--- src/rtl/alu_serial_ctrl.sv ---
// Bit-serial sequencer driving one external 1-bit ALU slice.
// Operands are presented LSB-first; the slice carry is chained through a register.
module alu_serial_ctrl #(
    parameter int WIDTH = 8
) (
    input  logic             clk,
    input  logic             rst_n,
    input  logic             req_valid,
    output logic             req_ready,
    input  logic [WIDTH-1:0] req_a,
    input  logic [WIDTH-1:0] req_b,
    input  logic [2:0]       req_op,
    output logic             rsp_valid,
    input  logic             rsp_ready,
    output logic [WIDTH-1:0] rsp_result,
    output logic             rsp_cout,
    output logic             rsp_ovf,
    output logic             rsp_zero,
    output logic             rsp_err,
    output logic             slice_a,
    output logic             slice_b,
    output logic             slice_binvert,
    output logic             slice_cin,
    output logic [2:0]       slice_op,
    input  logic             slice_result,
    input  logic             slice_cout
);

    localparam int CW = $clog2(WIDTH);
    localparam logic [CW-1:0] LAST = CW'(WIDTH - 1);

    localparam logic [2:0] OP_ADD = 3'b010;
    localparam logic [2:0] OP_SUB = 3'b110;

    typedef enum logic [1:0] {
        IDLE  = 2'd0,
        SHIFT = 2'd1,
        DONE  = 2'd2
    } state_e;

    state_e            state_q, state_d;
    logic [WIDTH-1:0]  a_q, a_d;
    logic [WIDTH-1:0]  b_q, b_d;
    logic [WIDTH-1:0]  res_q, res_d;
    logic [2:0]        op_q, op_d;
    logic [CW-1:0]     cnt_q, cnt_d;
    logic              binv_q, binv_d;
    logic              carry_q, carry_d;
    logic              cout_q, cout_d;
    logic              ovf_q, ovf_d;
    logic              zero_q, zero_d;
    logic              err_q, err_d;
    logic              hold_q, hold_d;
    logic              legal;
    logic              arith;

    always_ff @(posedge clk or negedge rst_n) begin
        if (!rst_n) begin
            state_q <= IDLE;
            a_q     <= '0;
            b_q     <= '0;
            res_q   <= '0;
            op_q    <= '0;
            cnt_q   <= '0;
            binv_q  <= 1'b0;
            carry_q <= 1'b0;
            cout_q  <= 1'b0;
            ovf_q   <= 1'b0;
            zero_q  <= 1'b0;
            err_q   <= 1'b0;
            hold_q  <= 1'b0;
        end else begin
            state_q <= state_d;
            a_q     <= a_d;
            b_q     <= b_d;
            res_q   <= res_d;
            op_q    <= op_d;
            cnt_q   <= cnt_d;
            binv_q  <= binv_d;
            carry_q <= carry_d;
            cout_q  <= cout_d;
            ovf_q   <= ovf_d;
            zero_q  <= zero_d;
            err_q   <= err_d;
            hold_q  <= hold_d;
        end
    end

    always_comb begin
        state_d       = state_q;
        a_d           = a_q;
        b_d           = b_q;
        res_d         = res_q;
        op_d          = op_q;
        cnt_d         = cnt_q;
        binv_d        = binv_q;
        carry_d       = carry_q;
        cout_d        = cout_q;
        ovf_d         = ovf_q;
        zero_d        = zero_q;
        err_d         = err_q;
        hold_d        = 1'b0;
        slice_a       = 1'b0;
        slice_b       = 1'b0;
        slice_binvert = 1'b0;
        slice_cin     = 1'b0;
        slice_op      = 3'b000;
        legal         = (req_op != 3'b101) && (req_op != 3'b111);
        arith         = (op_q == OP_ADD) || (op_q == OP_SUB);

        unique case (state_q)
            IDLE: begin
                if (req_valid) begin
                    a_d     = req_a;
                    b_d     = req_b;
                    op_d    = req_op;
                    cnt_d   = '0;
                    res_d   = '0;
                    binv_d  = (req_op == OP_SUB);
                    carry_d = (req_op == OP_SUB);
                    cout_d  = 1'b0;
                    ovf_d   = 1'b0;
                    zero_d  = 1'b0;
                    err_d   = ~legal;
                    // Illegal ops spend one silent cycle in DONE before responding.
                    hold_d  = ~legal;
                    state_d = legal ? SHIFT : DONE;
                end
            end
            SHIFT: begin
                slice_a       = a_q[0];
                slice_b       = b_q[0];
                slice_binvert = binv_q;
                slice_cin     = carry_q;
                slice_op      = op_q;
                res_d         = {slice_result, res_q[WIDTH-1:1]};
                a_d           = a_q >> 1;
                b_d           = b_q >> 1;
                carry_d       = slice_cout;
                cnt_d         = cnt_q + CW'(1);
                if (cnt_q == LAST) begin
                    ovf_d   = arith & (carry_q ^ slice_cout);
                    cout_d  = arith & slice_cout;
                    zero_d  = (res_d == '0);
                    state_d = DONE;
                end
            end
            DONE: begin
                if (!hold_q && rsp_ready) begin
                    state_d = IDLE;
                end
            end
            default: state_d = IDLE;
        endcase
    end

    assign req_ready  = rst_n && (state_q == IDLE);
    assign rsp_valid  = (state_q == DONE) && !hold_q;
    assign rsp_result = res_q;
    assign rsp_cout   = cout_q;
    assign rsp_ovf    = ovf_q;
    assign rsp_zero   = zero_q;
    assign rsp_err    = err_q;

endmodule
--- config.mk ---
export PLATFORM = asap7
export DESIGN_NAME = alu_serial_ctrl
export DESIGN_NICKNAME = d
export VERILOG_FILES = /design/src/rtl/alu_serial_ctrl.sv
export SDC_FILE = /design/constraint.sdc
export NUM_CORES = 1
export LEC_CHECK = 0
export BUFFER_PORTS_ARGS = -buffer_cell BUFx4_ASAP7_75t_R
export CAP_MARGIN = 20
export CORE_MARGIN = 2
export CORE_UTILIZATION = 50
export CORNER = WC
export CTS_CLUSTER_SIZE = 12
export DETAILED_ROUTE_END_ITERATION = 10
export PLACE_DENSITY = 0.89
export SYNTH_ARGS = -nofsm -noshare
export SYNTH_HDL_FRONTEND = slang
export SYNTH_SLANG_ARGS = --single-unit
export TNS_END_PERCENT = 5
--- constraint.sdc ---
# times in ps, capacitances in fF
create_clock -name clk -period 360 [get_ports clk]
set_clock_uncertainty 5 [all_clocks]
set_input_delay 54 -clock clk [delete_from_list [all_inputs] [get_ports clk]]
set_output_delay 54 -clock clk [all_outputs]
set_load 2 [all_outputs]
---- Word-level counts from Yosys, hierarchy flattened ----
Index checks and enable logic that the tools add are counted.
word-level totals
  input bits .............................. 25
  word-level logic and storage cells ...... 71
  output and inout bits ................... 21
  register bits ........................... 39
cells by class
  reductions and logical operators ........ 13
  equality and inequality tests ........... 11
  bitwise gates (word level) .............. 4
  muxes and demuxes ....................... 29
  add/subtract/negate cells ............... 1
operators by type and width
  kind                   number
  $pmux W8 S2            3
  $mux W8                3
  $mux W1                11
  $eq A3 B3 Y1 const B   3
  $logic_not A8 Y1       1
  $mux W2                4
  $pmux W1 S2            4
  $mux W3                2
  $ne A2 B2 Y1 const B   3
  $ne A3 B3 Y1 const B   2
  $pmux W2 S3            1
  $pmux W3 S2            1
  $reduce_and A3 Y1      2
  $logic_and A1 B1 Y1    4
  $reduce_and A2 Y1      2
  $add A3 B1 Y3 const B  1
  $eq A3 B2 Y1 const B   1
  $and A1 B1 Y1          2
  $eq A2 B1 Y1 const B   1
  $eq A2 B2 Y1 const B   1
  $logic_not A2 Y1       1
  $reduce_bool A2 Y1     1
  $logic_not A1 Y1       1
  $logic_or A1 B1 Y1     1
  other kinds (2)        2

---- Longest topological paths before layout ----
Gate-level depths: netlist of the first run.
  word-level depth ........................ 5
  mapped depth ............................ 6
  mapped depth without buffers ............ 4

---- Least setup slack after synthesis of the first run ----
Ideal clock, no wire load.
  kind .................................... reg-to-reg
  start point ............................. register cnt_q[0]
  end point ............................... register ovf_q (netlist: rsp_ovf)
  stages on the path, launching flop included .. 6
  library setup time ...................... 33.0 ps
  period minus slack after synthesis ...... 347.8 ps
  data arrival time ....................... 309.8 ps
  required time ........................... 322.0 ps
  buffers on the path ..................... 1
  slack ................................... 12.2 ps
  cells stage by stage .................... DFFASRHQNx1 OR3x1 OAI21x1 AND3x1 AO32x1 BUFx3
on the way
  longest elaborated chain between the ends .. 3
ends and longest elaborated chain
  item                                line  text
  start, declared                     46    logic [CW-1:0] cnt_q, cnt_d;
  start signal, assigned              78    cnt_q <= cnt_d;
  $eq A3 B3 Y1                        141   if (cnt_q == LAST) begin
  $ne A2 B2 Y1 (no source line)       n/a
  $reduce_and A3 Y1 (no source line)  n/a
  end signal, assigned                82    ovf_q <= ovf_d;
  end, declared                       50    logic ovf_q, ovf_d;
No other way between the ends.
A chain may end at the register's enable or synchronous reset.

---- Worst setup path in the final report of the first run ----
  start point ............................. register state_q[1]
  end point ............................... output port slice_op[0]
on the way
  longest elaborated chain between the ends .. 2
ends and longest elaborated chain
  item                    line  text
  start, declared         41    state_e state_q, state_d;
  start signal, assigned  73    state_q <= state_d;
  $eq A2 B1 Y1            111   unique case (state_q)
  $mux W3                 111
  end, declared           24    output logic [2:0] slice_op,
No other way between the ends.

==> results_tabular.tex, run 1 <==
\begin{tabular}{lr}
\hline
Metric & Value \\
\hline
\multicolumn{2}{l}{\textbf{Timing}} \\
\quad Min Tclk post-route & 405 ps \\
\quad Crit path setup slack, layout & -44.6 ps \\
\quad Final hold slack & 11.1 ps \\
\quad Number of setup violations in the final report & 25 \\
\quad Final-report max-slew violation count & 0 \\
\quad Peak Freq & 2470 MHz \\
\quad Worst relative slew slack & a little over two fifths \\
\quad Transition time of the tightest slew-check pin & $\sim$190 ps \\
\quad Final clock period utilization by the worst path & 112\% \\
\quad Hold Vio Cnt, Final & 0 \\
\quad RSZ-0062 raised after global routing & true \\
\multicolumn{2}{l}{\textbf{Critical path}} \\
\quad R2r endpoint & b\_q[0] \\
\quad Worst reg-to-reg path cell count & 6 \\
\quad Required time worst endpoint & 301 ps \\
\quad Critical Path AT & 346 ps \\
\quad Start of the worst register-to-register path & state\_q[1] \\
\quad Setup slack of the most critical reg-to-reg path & -29 ps \\
\quad Maximum fanout count along the critical path & 6 \\
\quad Crit Path Class & flop to output pin \\
\quad Critical path startpoint category & flop \\
\quad Endpoint class of the critical path & output pin \\
\multicolumn{2}{l}{\textbf{Status}} \\
\quad Status & finished, violations left \\
\quad Violations in the final reports & setup timing \\
\multicolumn{2}{l}{\textbf{Pwr}} \\
\quad Proportion of total power due to net switching & 37.7\% \\
\quad Sequential power share & 34.1\% \\
\quad NetSw & 216 uW \\
\quad Comb power frac & 55.3\% \\
\quad Internal Power & 357 uW \\
\quad Leakage & 0.385 uW \\
\quad Power density over the cells & $\sim$15000 mW/mm2 \\
\quad Part of the power in the clock network & 10.6\% \\
\quad Maximum resistive drop on vdd & 3.78 mV \\
\multicolumn{2}{l}{\textbf{Min path}} \\
\quad Class of the tightest hold or removal check & input pin to flop \\
\quad Source of the worst hold timing path & slice\_result \\
\quad Hold Crit Depth & 2 \\
\quad Hold Path End & rsp\_result[7] \\
\multicolumn{2}{l}{\textbf{Yosys}} \\
\quad Distinct cells, synth & 29 \\
\quad Synth Area per Inst & 0.145 um2 \\
\quad Main area contributors after synthesis & DFFASRHQNx1, AOI21x1, OA211x2, INVx1, OR3x1 \\
\quad Area share of the leading cell type in the synthesized netlist & 50.7\% \\
\quad Sequential cell area fraction in the yosys report & 50.7\% \\
\quad Cells after synthesis & 201 \\
\quad Top cell type by total area after synthesis & DFFASRHQNx1 \\
\quad Post-synth design cell area & 29.1 um2 \\
\quad Number of flip-flops and latches in the synthesized netlist & 39 \\
\quad Yosys warnings & 1 \\
\multicolumn{2}{l}{\textbf{Floorplanning}} \\
\quad Number of I/O pins & 46 \\
\quad Die H & 11.6 um \\
\quad Total die area & about 140 um2 \\
\quad Number of placement rows & 27 \\
\quad Die W & 11.6 um \\
\quad Core area & 55.1 um2 \\
\quad Initial Util & 52.9\% \\
\multicolumn{2}{l}{\textbf{Global route}} \\
\quad Number of global-route vias before repair & 1993 \\
\quad Maximum number of pins on one net before global-route repair & 40 \\
\quad First-pass GRT wire length & 992 um \\
\quad GR Overflow Total & 0 \\
\quad Global routing usage summed across all routing layers & 5.68\% \\
\multicolumn{2}{l}{\textbf{Cells and area}} \\
\quad Count of filler cells inserted in the layout & 274 \\
\quad Antenna Diode Count & 0 \\
\quad Number of nets in the finished design & roughly 310 \\
\quad Final Instance Area & 37.9 um2 \\
\quad Synthesis-to-finish area growth & 30.0\% \\
\quad Ratio of cells with drive above 1 in the final layout & a little over a third \\
\multicolumn{2}{l}{\textbf{Placed design}} \\
\quad Dpl hpwl & 476 um \\
\quad Final weighted congestion in routability-driven placement & roughly 0.54 \\
\quad Placed cell area & about 36 um2 \\
\quad Number of port buffers & 45 \\
\multicolumn{2}{l}{\textbf{Flow run}} \\
\quad Max-capacitance violation count & 0 \\
\multicolumn{2}{l}{\textbf{Routing}} \\
\quad Residual DRC & 0 \\
\quad Iter 0 DRT Violations & 72 \\
\quad Wire per inst & 1.82 um \\
\quad Antenna Nets Post-Route & 0 \\
\quad DR vias & 2140 \\
\quad Average vias per placed instance & 6.24 \\
\quad Wire length reported by the detailed router & 625 um \\
\quad Number of detailed-routing iterations run before antenna repair & 4 \\
\multicolumn{2}{l}{\textbf{Clock tree}} \\
\quad Clock transition at path regs & $\sim$55 ps \\
\quad Clock tree from TritonCTS & built \\
\quad Clock latency at the later pin of the worst-skew pair & 80 ps \\
\quad Maximum level of the CTS H-tree & 2 \\
\quad Number of buffers on the longest clock path & 2 \\
\quad CTS root buf & BUFx2 \\
\quad Number of clock buffers inserted by TritonCTS & 5 \\
\quad Number of sinks handled by clock tree synthesis & 39 \\
\hline
\end{tabular}
## cells by family (layout without fill, tap and decap cells)
group           count (synthesis)  after routing  synth area share [%]
compound gates                 59             59                  23.1
buf+inv                        58            108                  12.1
simple gates                   43             43                  13.4
flops                          39             39                  50.7
other cells                     1             39                 0.150
xor+xnor                        1              1                 0.550
## worst max-delay path by stage
stage,cells after the start,end,from
floorplan,5,rsp_ovf,cnt_q[0]
global placement,4,slice_op[0],state_q[0]
detailed placement,4,b_q[0],state_q[1]
CTS,4,slice_op[0],state_q[1]
global route,4,slice_b,state_q[1]
finish,4,slice_op[0],state_q[1]
## area by class of cell
cell class	count	area [um2]	area share [%]
flip-flops and latches	39	14.8	39.0
clock inverters	1	0.0729	0.192
well taps	54	1.57	4.16
tie cells	39	1.71	4.50
repair buffers	65	6.59	17.4
clock buffers	7	0.744	1.96
multi-input cells	103	10.8	28.6
inverters	35	1.57	4.16
## cell usage after synthesis
library cell	count
DFFASRHQNx1	39
INVx1	33
OR3x1	16
BUFx2	15
AOI21x1	14
OA211x2	14
AO32x1	11
NOR2x1	8
AND3x1	7
AO21x1	7
NAND2x1	5
OAI21x1	5
BUFx3	4
OA21x2	4
AO22x1	2
BUFx4f	2
BUFx6f	2
INVx2	2
AND2x2	1
AND2x4	1
AND3x2	1
AND4x1	1
AND5x1	1
AO222x2	1
AOI22x1	1
OR2x2	1
OR3x2	1
TIEHIx1	1
XNOR2x2	1
## sequential cells by signal, summed over array words and instances (netlist names)
signal,count
carry_q,1
op_q,3
rsp_cout,1
rsp_err,1
hold_q,1
state_q,2
b_q,8
rsp_ovf,1
a_q,8
rsp_zero,1
rsp_result,8
binv_q,1
cnt_q,3
## metal layers
layer	global-route usage (%)	routed length, um	share of wire, %	up-vias
M1	-	-	-	809
M2	11.8	208	33	1144
M3	10.8	308	49	155
M4	3.40	80	13	32
M5	1.90	27	4.3	0
M6	0	0	0	0
M7	0	0	0	-
## stage by stage
stage	TNS (ps)	power (uW)	utilization [%]	std cells	setup slack [ps]
6_report	-719	574	68.8	343	-44.6
5_1_grt	-996	597	68.8	343	-62.4
4_1_cts	-655	573	68.0	338	-57.5
3_5_place_dp	0	498	65.2	327	9.25
3_3_place_gp	0	492	65.2	327	15.7
2_1_floorplan	0	440	-	239	12.2
## power by group through the flow
| stage | registers [uW] | clock network (uW) | logic, uW |
|---|---|---|---|
| after floorplan | 196 | 0 | 244 |
| after global placement | 198 | 0 | 294 |
| after detailed placement | 199 | 0 | 299 |
| after CTS | 196 | 61.5 | 315 |
| after global routing | 199 | 65.8 | 332 |
| final | 196 | 60.7 | 318 |
## critical path, stage by stage, from the launching register on
cell and delay (ps):
DFFASRHQNx1 127, BUFx6f 43, NAND2x2 35, NOR2x1 28, BUFx6f 32
## cell usage in the layout (no fill, tap or decap), types with 8 or more instances in the layout
master	instances
BUFx6f	8
AOI21x1	14
NOR2x1	8
BUFx2	18
DFFASRHQNx1	39
TIEHIx1	39
OA211x2	14
INVx1	33
AO32x1	11
BUFx4	39
OR3x1	16
## repair_timing
action	CTS	global route
pin swaps	1	0
hold buffers	0	4
setup buffers	3	1
gates resized for setup	19	2
endpoints found under the hold margin	0	6
endpoints found under the setup margin	10	35
(Power assumes the default switching activity.)
==> run 2: changes to the inputs <==
--- a/config.mk
+++ b/config.mk
@@ -5,7 +5,7 @@
 export SDC_FILE = /design/constraint.sdc
 export NUM_CORES = 1
 export LEC_CHECK = 0
-export BUFFER_PORTS_ARGS = -buffer_cell BUFx4_ASAP7_75t_R
+export BUFFER_PORTS_ARGS = -buffer_cell BUFx2_ASAP7_75t_R
 export CAP_MARGIN = 20
 export CORE_MARGIN = 2
 export CORE_UTILIZATION = 50
==> results_tabular.tex, run 2 (same netlist as run 1, synthesis figures left out) <==
\begin{tabular}{lr}
\hline
Metric & Value \\
\hline
\multicolumn{2}{l}{\textbf{Status}} \\
\quad Status & finished, violations left \\
\quad Violations in the final reports & setup timing \\
\multicolumn{2}{l}{\textbf{Timing}} \\
\quad Final-report max-slew violation count & 0 (unchanged) \\
\quad Peak Freq & 2440 MHz (-1.2\%) \\
\quad Min Tclk post-route & 410 ps (+5.03 ps) \\
\quad Hold Vio Cnt, Final & 0 (unchanged) \\
\quad RSZ-0062 raised after global routing & true \\
\quad Worst relative slew slack & 45.4\% (+3.3 points) \\
\quad Number of setup violations in the final report & 23 (-8.0\%) \\
\quad Crit path setup slack, layout & -49.6 ps (-5.03 ps) \\
\quad Final clock period utilization by the worst path & 114\% (+1.4 points) \\
\quad Transition time of the tightest slew-check pin & 175 ps (-10.6 ps) \\
\multicolumn{2}{l}{\textbf{Clock tree}} \\
\quad Number of sinks handled by clock tree synthesis & 39 (unchanged) \\
\quad Clock transition at path regs & 67 ps (+12 ps) \\
\quad Clock latency at the later pin of the worst-skew pair & 84 ps (+4 ps) \\
\quad Clock tree from TritonCTS & built \\
\quad Maximum level of the CTS H-tree & 2 (unchanged) \\
\quad Number of buffers on the longest clock path & 2 (unchanged) \\
\quad CTS root buf & BUFx2 \\
\quad Number of clock buffers inserted by TritonCTS & 5 (unchanged) \\
\multicolumn{2}{l}{\textbf{Cells and area}} \\
\quad Number of nets in the finished design & 316 (+0.96\%) \\
\quad Leading cell types in the layout, fill and taps excluded & BUFx2, DFFASRHQNx1, TIEHIx1 \\
\quad Cell Count, Final, Fillers Out & 346 (+0.87\%) \\
\quad Total area of sequential cells & 14.8 um2 (unchanged) \\
\quad Synthesis-to-finish area growth & 25.8\% \\
\quad Antenna Diode Count & 0 (unchanged) \\
\quad Ratio of cells with drive above 1 in the final layout & 36.3\% (+1.4 points) \\
\quad Count of filler cells inserted in the layout & 288 (+5.1\%) \\
\quad Area taken by multi-input logic gates & 10.9 um2 (+0.27\%) \\
\quad Commonest non-fill, non-tap cell in the layout & BUFx2 \\
\multicolumn{2}{l}{\textbf{Routing}} \\
\quad Antenna Nets Post-Route & 0 (unchanged) \\
\quad Sum of M3 wire segment lengths after detailed routing & 304 um (-1.3\%) \\
\quad Wire per inst & 1.83 um (+0.40\%) \\
\quad Residual DRC & 0 (unchanged) \\
\quad M4 routed wirelength & 73 um (-8.8\%) \\
\quad Iter 0 DRT Violations & 78 (+8.3\%) \\
\quad Wire length reported by the detailed router & 633 um (+1.3\%) \\
\quad Number of detailed-routing iterations run before antenna repair & 3 (-1) \\
\quad M2 routed wirelength after detailed routing & 223 um (+7.2\%) \\
\quad DR vias & 2210 (+3.3\%) \\
\quad Average vias per placed instance & 6.39 (+2.4\%) \\
\multicolumn{2}{l}{\textbf{Global route}} \\
\quad Maximum number of pins on one net before global-route repair & 40 (unchanged) \\
\quad GR Overflow Total & 0 (unchanged) \\
\quad Global routing usage summed across all routing layers & 5.71\% (+0.027 points) \\
\quad First-pass GRT wire length & 1020 um (+2.4\%) \\
\quad Number of global-route vias before repair & 2089 (+4.8\%) \\
\multicolumn{2}{l}{\textbf{Floorplanning}} \\
\quad Number of I/O pins & 46 (unchanged) \\
\quad Die W & 11.6 um (unchanged) \\
\quad Total die area & 135 um2 (unchanged) \\
\quad Core area & 55.1 um2 (unchanged) \\
\quad Die H & 11.6 um (unchanged) \\
\quad Initial Util & 52.9\% (unchanged) \\
\quad Number of placement rows & 27 (unchanged) \\
\multicolumn{2}{l}{\textbf{Pwr}} \\
\quad Power density over the cells & 15100 mW/mm2 (-0.42\%) \\
\quad Leakage & 0.339 uW (-12\%) \\
\quad Total power & 553 uW (-3.6\%) \\
\quad Maximum resistive drop on vdd & 3.55 mV (-6.0\%) \\
\multicolumn{2}{l}{\textbf{Critical path}} \\
\quad Endpoint class of the critical path & output pin \\
\quad Maximum fanout count along the critical path & 16 (+10) \\
\quad Required time worst endpoint & 301 ps (about the same) \\
\quad Worst reg-to-reg path cell count & 6 (unchanged) \\
\quad Crit Path Class & flop to output pin \\
\quad Critical path startpoint category & flop \\
\quad Critical Path AT & 351 ps (+5 ps) \\
\multicolumn{2}{l}{\textbf{Min path}} \\
\quad Hold Crit Depth & 4 (+2) \\
\quad Class of the tightest hold or removal check & input pin to flop \\
\multicolumn{2}{l}{\textbf{Placed design}} \\
\quad Number of port buffers & 45 (unchanged) \\
\quad Dpl hpwl & 473 um (-0.71\%) \\
\quad Number of placed instances with taps included & 327 (unchanged) \\
\quad Final weighted congestion in routability-driven placement & 0.540 (+0.80\%) \\
\multicolumn{2}{l}{\textbf{Flow run}} \\
\quad Max-capacitance violation count & 0 (unchanged) \\
\hline
\end{tabular}
## run 2: cell count changes in the layout (fill, tap and decap cells not counted), sizes merged
| cell | before | now |
|---|---|---|
| INV | 36 | 38 |
| BUF | 72 | 73 |
## run 2: cell type report
class,instances,area share (%)
Sequential cell,39,40.3
Multi-Input combinational cell,103,29.7
Timing Repair Buffer,68,15.0
Tie cell,39,4.65
Tap cell,54,4.29
Inverter,35,4.25
Clock buffer,5,0.994
Clock inverter,3,0.795
## run 2: path summary, 6_finish.rpt
check,start,endpoint,slack (ps)
min reg2reg,cnt_q[2],cnt_q[2],74
min,req_valid,cnt_q[2],4
max reg2reg,state_q[1],a_q[0],-15
max in group asynchronous,rst_n,op_q[0],287
min in group asynchronous,rst_n,b_q[3],10
max,state_q[1],rsp_valid,-50
## run 2: timing repair
item                                    4_1_cts  5_1_grt
endpoints found under the hold margin         8        0
cloned                                        0        0
setup buffers                                 5        0
endpoints found under the setup margin       17       35
gates resized for setup                      17        3
hold buffers                                  6        0
pin swaps                                    15        4
## run 2: per-layer routing
metal	vias up	global-route usage, %	share of wire [%]
M7	-	0	0
M6	0	0	0
M5	0	1.84	5.1
M4	27	2.61	12
M3	171	11.3	48
M2	1197	12.2	35
M1	815	-	-
## run 2: through the flow
stage / hold slack (ps) / util [%] / setup slack, ps / setup TNS [ps] / area (um2)
floorplan: 20.8 / - / 12.2 / 0 / 30.8
global placement: 75.9 / 62.9 / 15.6 / 0 / 34.7
CTS: 4.38 / 66.5 / -51.0 / -546 / 36.6
finish: 4.32 / 66.5 / -49.6 / -592 / 36.7
global route: 0.786 / 66.5 / -70.6 / -906 / 36.7
detailed placement: 76.4 / 62.9 / 10.3 / 0 / 34.7
## run 2: worst max-delay path, stage by stage (launching register included)
cell and delay (ps):
DFFASRHQNx1 120, INVx2 57, AND3x1 53, BUFx2 34
## run 2: report_power, final
group / leakage, uW / total, uW / switching (uW) / internal (uW)
clock network: 0.00966 / 52.7 / 37.2 / 15.6
logic: 0.242 / 306 / 153 / 152
registers: 0.0875 / 195 / 31.3 / 163
total: 0.339 / 553 / 222 / 331
==> run 3: changes to the inputs <==
--- a/config.mk
+++ b/config.mk
@@ -13,6 +13,7 @@
 export CTS_CLUSTER_SIZE = 12
 export DETAILED_ROUTE_END_ITERATION = 10
 export PLACE_DENSITY = 0.89
+export RECOVER_POWER = 100
 export SYNTH_ARGS = -nofsm -noshare
 export SYNTH_HDL_FRONTEND = slang
 export SYNTH_SLANG_ARGS = --single-unit
==> results_tabular.tex, run 3 (same netlist as run 1, synthesis figures left out) <==
\begin{tabular}{lr}
\hline
Metric & Value \\
\hline
\multicolumn{2}{l}{\textbf{Status}} \\
\quad Status & finished, violations left \\
\quad Violations in the final reports & setup timing \\
\multicolumn{2}{l}{\textbf{Floorplanning}} \\
\quad Initial Util & 52.9\% (unchanged) \\
\quad Die W & 11.6 um (unchanged) \\
\quad Die H & 11.6 um (unchanged) \\
\quad Core area & 55.1 um2 (unchanged) \\
\quad Total die area & 135 um2 (unchanged) \\
\quad Number of I/O pins & 46 (unchanged) \\
\quad Number of placement rows & 27 (unchanged) \\
\multicolumn{2}{l}{\textbf{Routing}} \\
\quad Wire length reported by the detailed router & 634 um (+0.16\%) \\
\quad DR vias & 2229 (+0.86\%) \\
\quad Number of detailed-routing iterations run before antenna repair & 3 (unchanged) \\
\quad Wire per inst & 1.83 um (+0.16\%) \\
\quad Iter 0 DRT Violations & 89 (+14\%) \\
\quad Average vias per placed instance & 6.44 (+0.86\%) \\
\quad Antenna Nets Post-Route & 0 (unchanged) \\
\quad Residual DRC & 0 (unchanged) \\
\multicolumn{2}{l}{\textbf{Timing}} \\
\quad Peak Freq & 2440 MHz (about the same) \\
\quad Hold Vio Cnt, Final & 0 (unchanged) \\
\quad Transition time of the tightest slew-check pin & 256 ps (+81.6 ps) \\
\quad Number of setup violations in the final report & 23 (unchanged) \\
\quad Crit path setup slack, layout & -49.4 ps (+0.170 ps) \\
\quad Final hold slack & 4.23 ps (-0.0890 ps) \\
\quad Final clock period utilization by the worst path & 114\% (about the same) \\
\quad Worst relative slew slack & 19.9\% (-26 points) \\
\quad Final-report max-slew violation count & 0 (unchanged) \\
\quad RSZ-0062 raised after global routing & true \\
\quad Min Tclk post-route & 409 ps (-0.170 ps) \\
\multicolumn{2}{l}{\textbf{Cells and area}} \\
\quad Number of nets in the finished design & 316 (unchanged) \\
\quad Ratio of cells with drive above 1 in the final layout & 36.3\% (unchanged) \\
\quad Antenna Diode Count & 0 (unchanged) \\
\quad Commonest non-fill, non-tap cell in the layout & BUFx2 \\
\quad Synthesis-to-finish area growth & 25.7\% (about the same) \\
\quad Cell Count, Final, Fillers Out & 346 (unchanged) \\
\quad Leading cell types in the layout, fill and taps excluded & BUFx2, DFFASRHQNx1, TIEHIx1 \\
\quad Count of filler cells inserted in the layout & 290 (+0.69\%) \\
\multicolumn{2}{l}{\textbf{Clock tree}} \\
\quad Clock latency at the later pin of the worst-skew pair & 83 ps (about the same) \\
\quad Clock tree from TritonCTS & built \\
\quad Number of buffers on the longest clock path & 2 (unchanged) \\
\quad Clock transition at path regs & 66 ps (about the same) \\
\quad Maximum level of the CTS H-tree & 2 (unchanged) \\
\quad CTS root buf & BUFx2 \\
\quad Number of sinks handled by clock tree synthesis & 39 (unchanged) \\
\quad Number of clock buffers inserted by TritonCTS & 5 (unchanged) \\
\multicolumn{2}{l}{\textbf{Critical path}} \\
\quad Setup slack of the most critical reg-to-reg path & -15 ps (about the same) \\
\quad Startpoint of the most critical setup path & state\_q[1] \\
\quad Critical Path AT & 350 ps (about the same) \\
\quad Required time worst endpoint & 301 ps (about the same) \\
\quad Start of the worst register-to-register path & state\_q[1] \\
\quad Worst reg-to-reg path cell count & 6 (unchanged) \\
\quad Endpoint class of the critical path & output pin \\
\quad Crit Path Class & flop to output pin \\
\quad R2r endpoint & a\_q[0] \\
\quad Maximum fanout count along the critical path & 16 (unchanged) \\
\quad Critical path startpoint category & flop \\
\multicolumn{2}{l}{\textbf{Placed design}} \\
\quad Final weighted congestion in routability-driven placement & 0.540 (unchanged) \\
\quad Dpl hpwl & 473 um (unchanged) \\
\quad Number of port buffers & 45 (unchanged) \\
\quad Number of placed instances with taps included & 327 (unchanged) \\
\multicolumn{2}{l}{\textbf{Global route}} \\
\quad Global routing usage summed across all routing layers & 5.71\% (unchanged) \\
\quad Number of global-route vias before repair & 2089 (unchanged) \\
\quad First-pass GRT wire length & 1020 um (unchanged) \\
\quad GR Overflow Total & 0 (unchanged) \\
\quad Maximum number of pins on one net before global-route repair & 40 (unchanged) \\
\multicolumn{2}{l}{\textbf{Flow run}} \\
\quad Max-capacitance violation count & 0 (unchanged) \\
\multicolumn{2}{l}{\textbf{Min path}} \\
\quad Hold Path End & cnt\_q[2] \\
\quad Hold Crit Depth & 4 (unchanged) \\
\quad Source of the worst hold timing path & req\_valid \\
\quad Class of the tightest hold or removal check & input pin to flop \\
\multicolumn{2}{l}{\textbf{Pwr}} \\
\quad Power density over the cells & 15100 mW/mm2 (about the same) \\
\quad Maximum resistive drop on vdd & 3.51 mV (-0.93\%) \\
\quad Leakage & 0.338 uW (-0.32\%) \\
\hline
\end{tabular}
==> run 3: worst max-delay path by stage <==
stage                 to  cells past startpoint
2_1_floorplan    rsp_ovf                      5
3_3_place_gp      b_q[1]                      4
3_5_place_dp      a_q[2]                      4
4_1_cts        rsp_valid                      3
5_1_grt        rsp_valid                      3
6_report       rsp_valid                      3
==> run 3: area by class of cell <==
| cell class | instances | area, um2 | share of cell area, % |
|---|---|---|---|
| tap | 54 | 1.57 | 4.30 |
| inverter | 35 | 1.56 | 4.26 |
| multi-input combinational | 103 | 10.9 | 29.7 |
| clock buffer | 5 | 0.365 | 0.995 |
| timing repair buffer | 68 | 5.48 | 15.0 |
| clock inverter | 3 | 0.292 | 0.796 |
| tie | 39 | 1.71 | 4.66 |
| sequential | 39 | 14.8 | 40.4 |
==> run 3: what timing repair did <==
| action | CTS | global route |
|---|---|---|
| pin swaps | 15 | 4 |
| hold buffers | 6 | 0 |
| setup buffers | 5 | 0 |
| gates resized for setup | 17 | 3 |
| endpoints found under the setup margin | 17 | 35 |
| endpoints found under the hold margin | 8 | 0 |
==> run 3: per-layer routing <==
metal	GRT usage [%]	routed length (um)
M3	11.3	306
M5	1.84	32
M6	0	0
M2	12.2	223
M7	0	0
M4	2.61	72
==> run 3: power breakdown <==
part           switching, uW  total (uW)  internal (uW)
sequential              31.2         195            164
combinational            153         305            152
clock                   36.9        52.5           15.5
total                    222         553            331
==> run 3: worst max-delay path: stages (launching register included) <==
cell and delay [ps]:
DFFASRHQNx1 119, INVx2 57, AND3x1 53, BUFx2 34
==> run 3: per-stage QoR <==
stage / setup slack (ps) / area, um2 / utilization (%) / power [uW] / TNS (ps)
6_report: -49.4 / 36.6 / 66.5 / 553 / -591
5_1_grt: -70.6 / 36.6 / 66.5 / 574 / -935
4_1_cts: -51.0 / 36.6 / 66.5 / 551 / -546
3_5_place_dp: 10.3 / 34.7 / 62.9 / 482 / 0
3_3_place_gp: 15.6 / 34.7 / 62.9 / 477 / 0
2_1_floorplan: 12.2 / 30.8 / - / 440 / 0
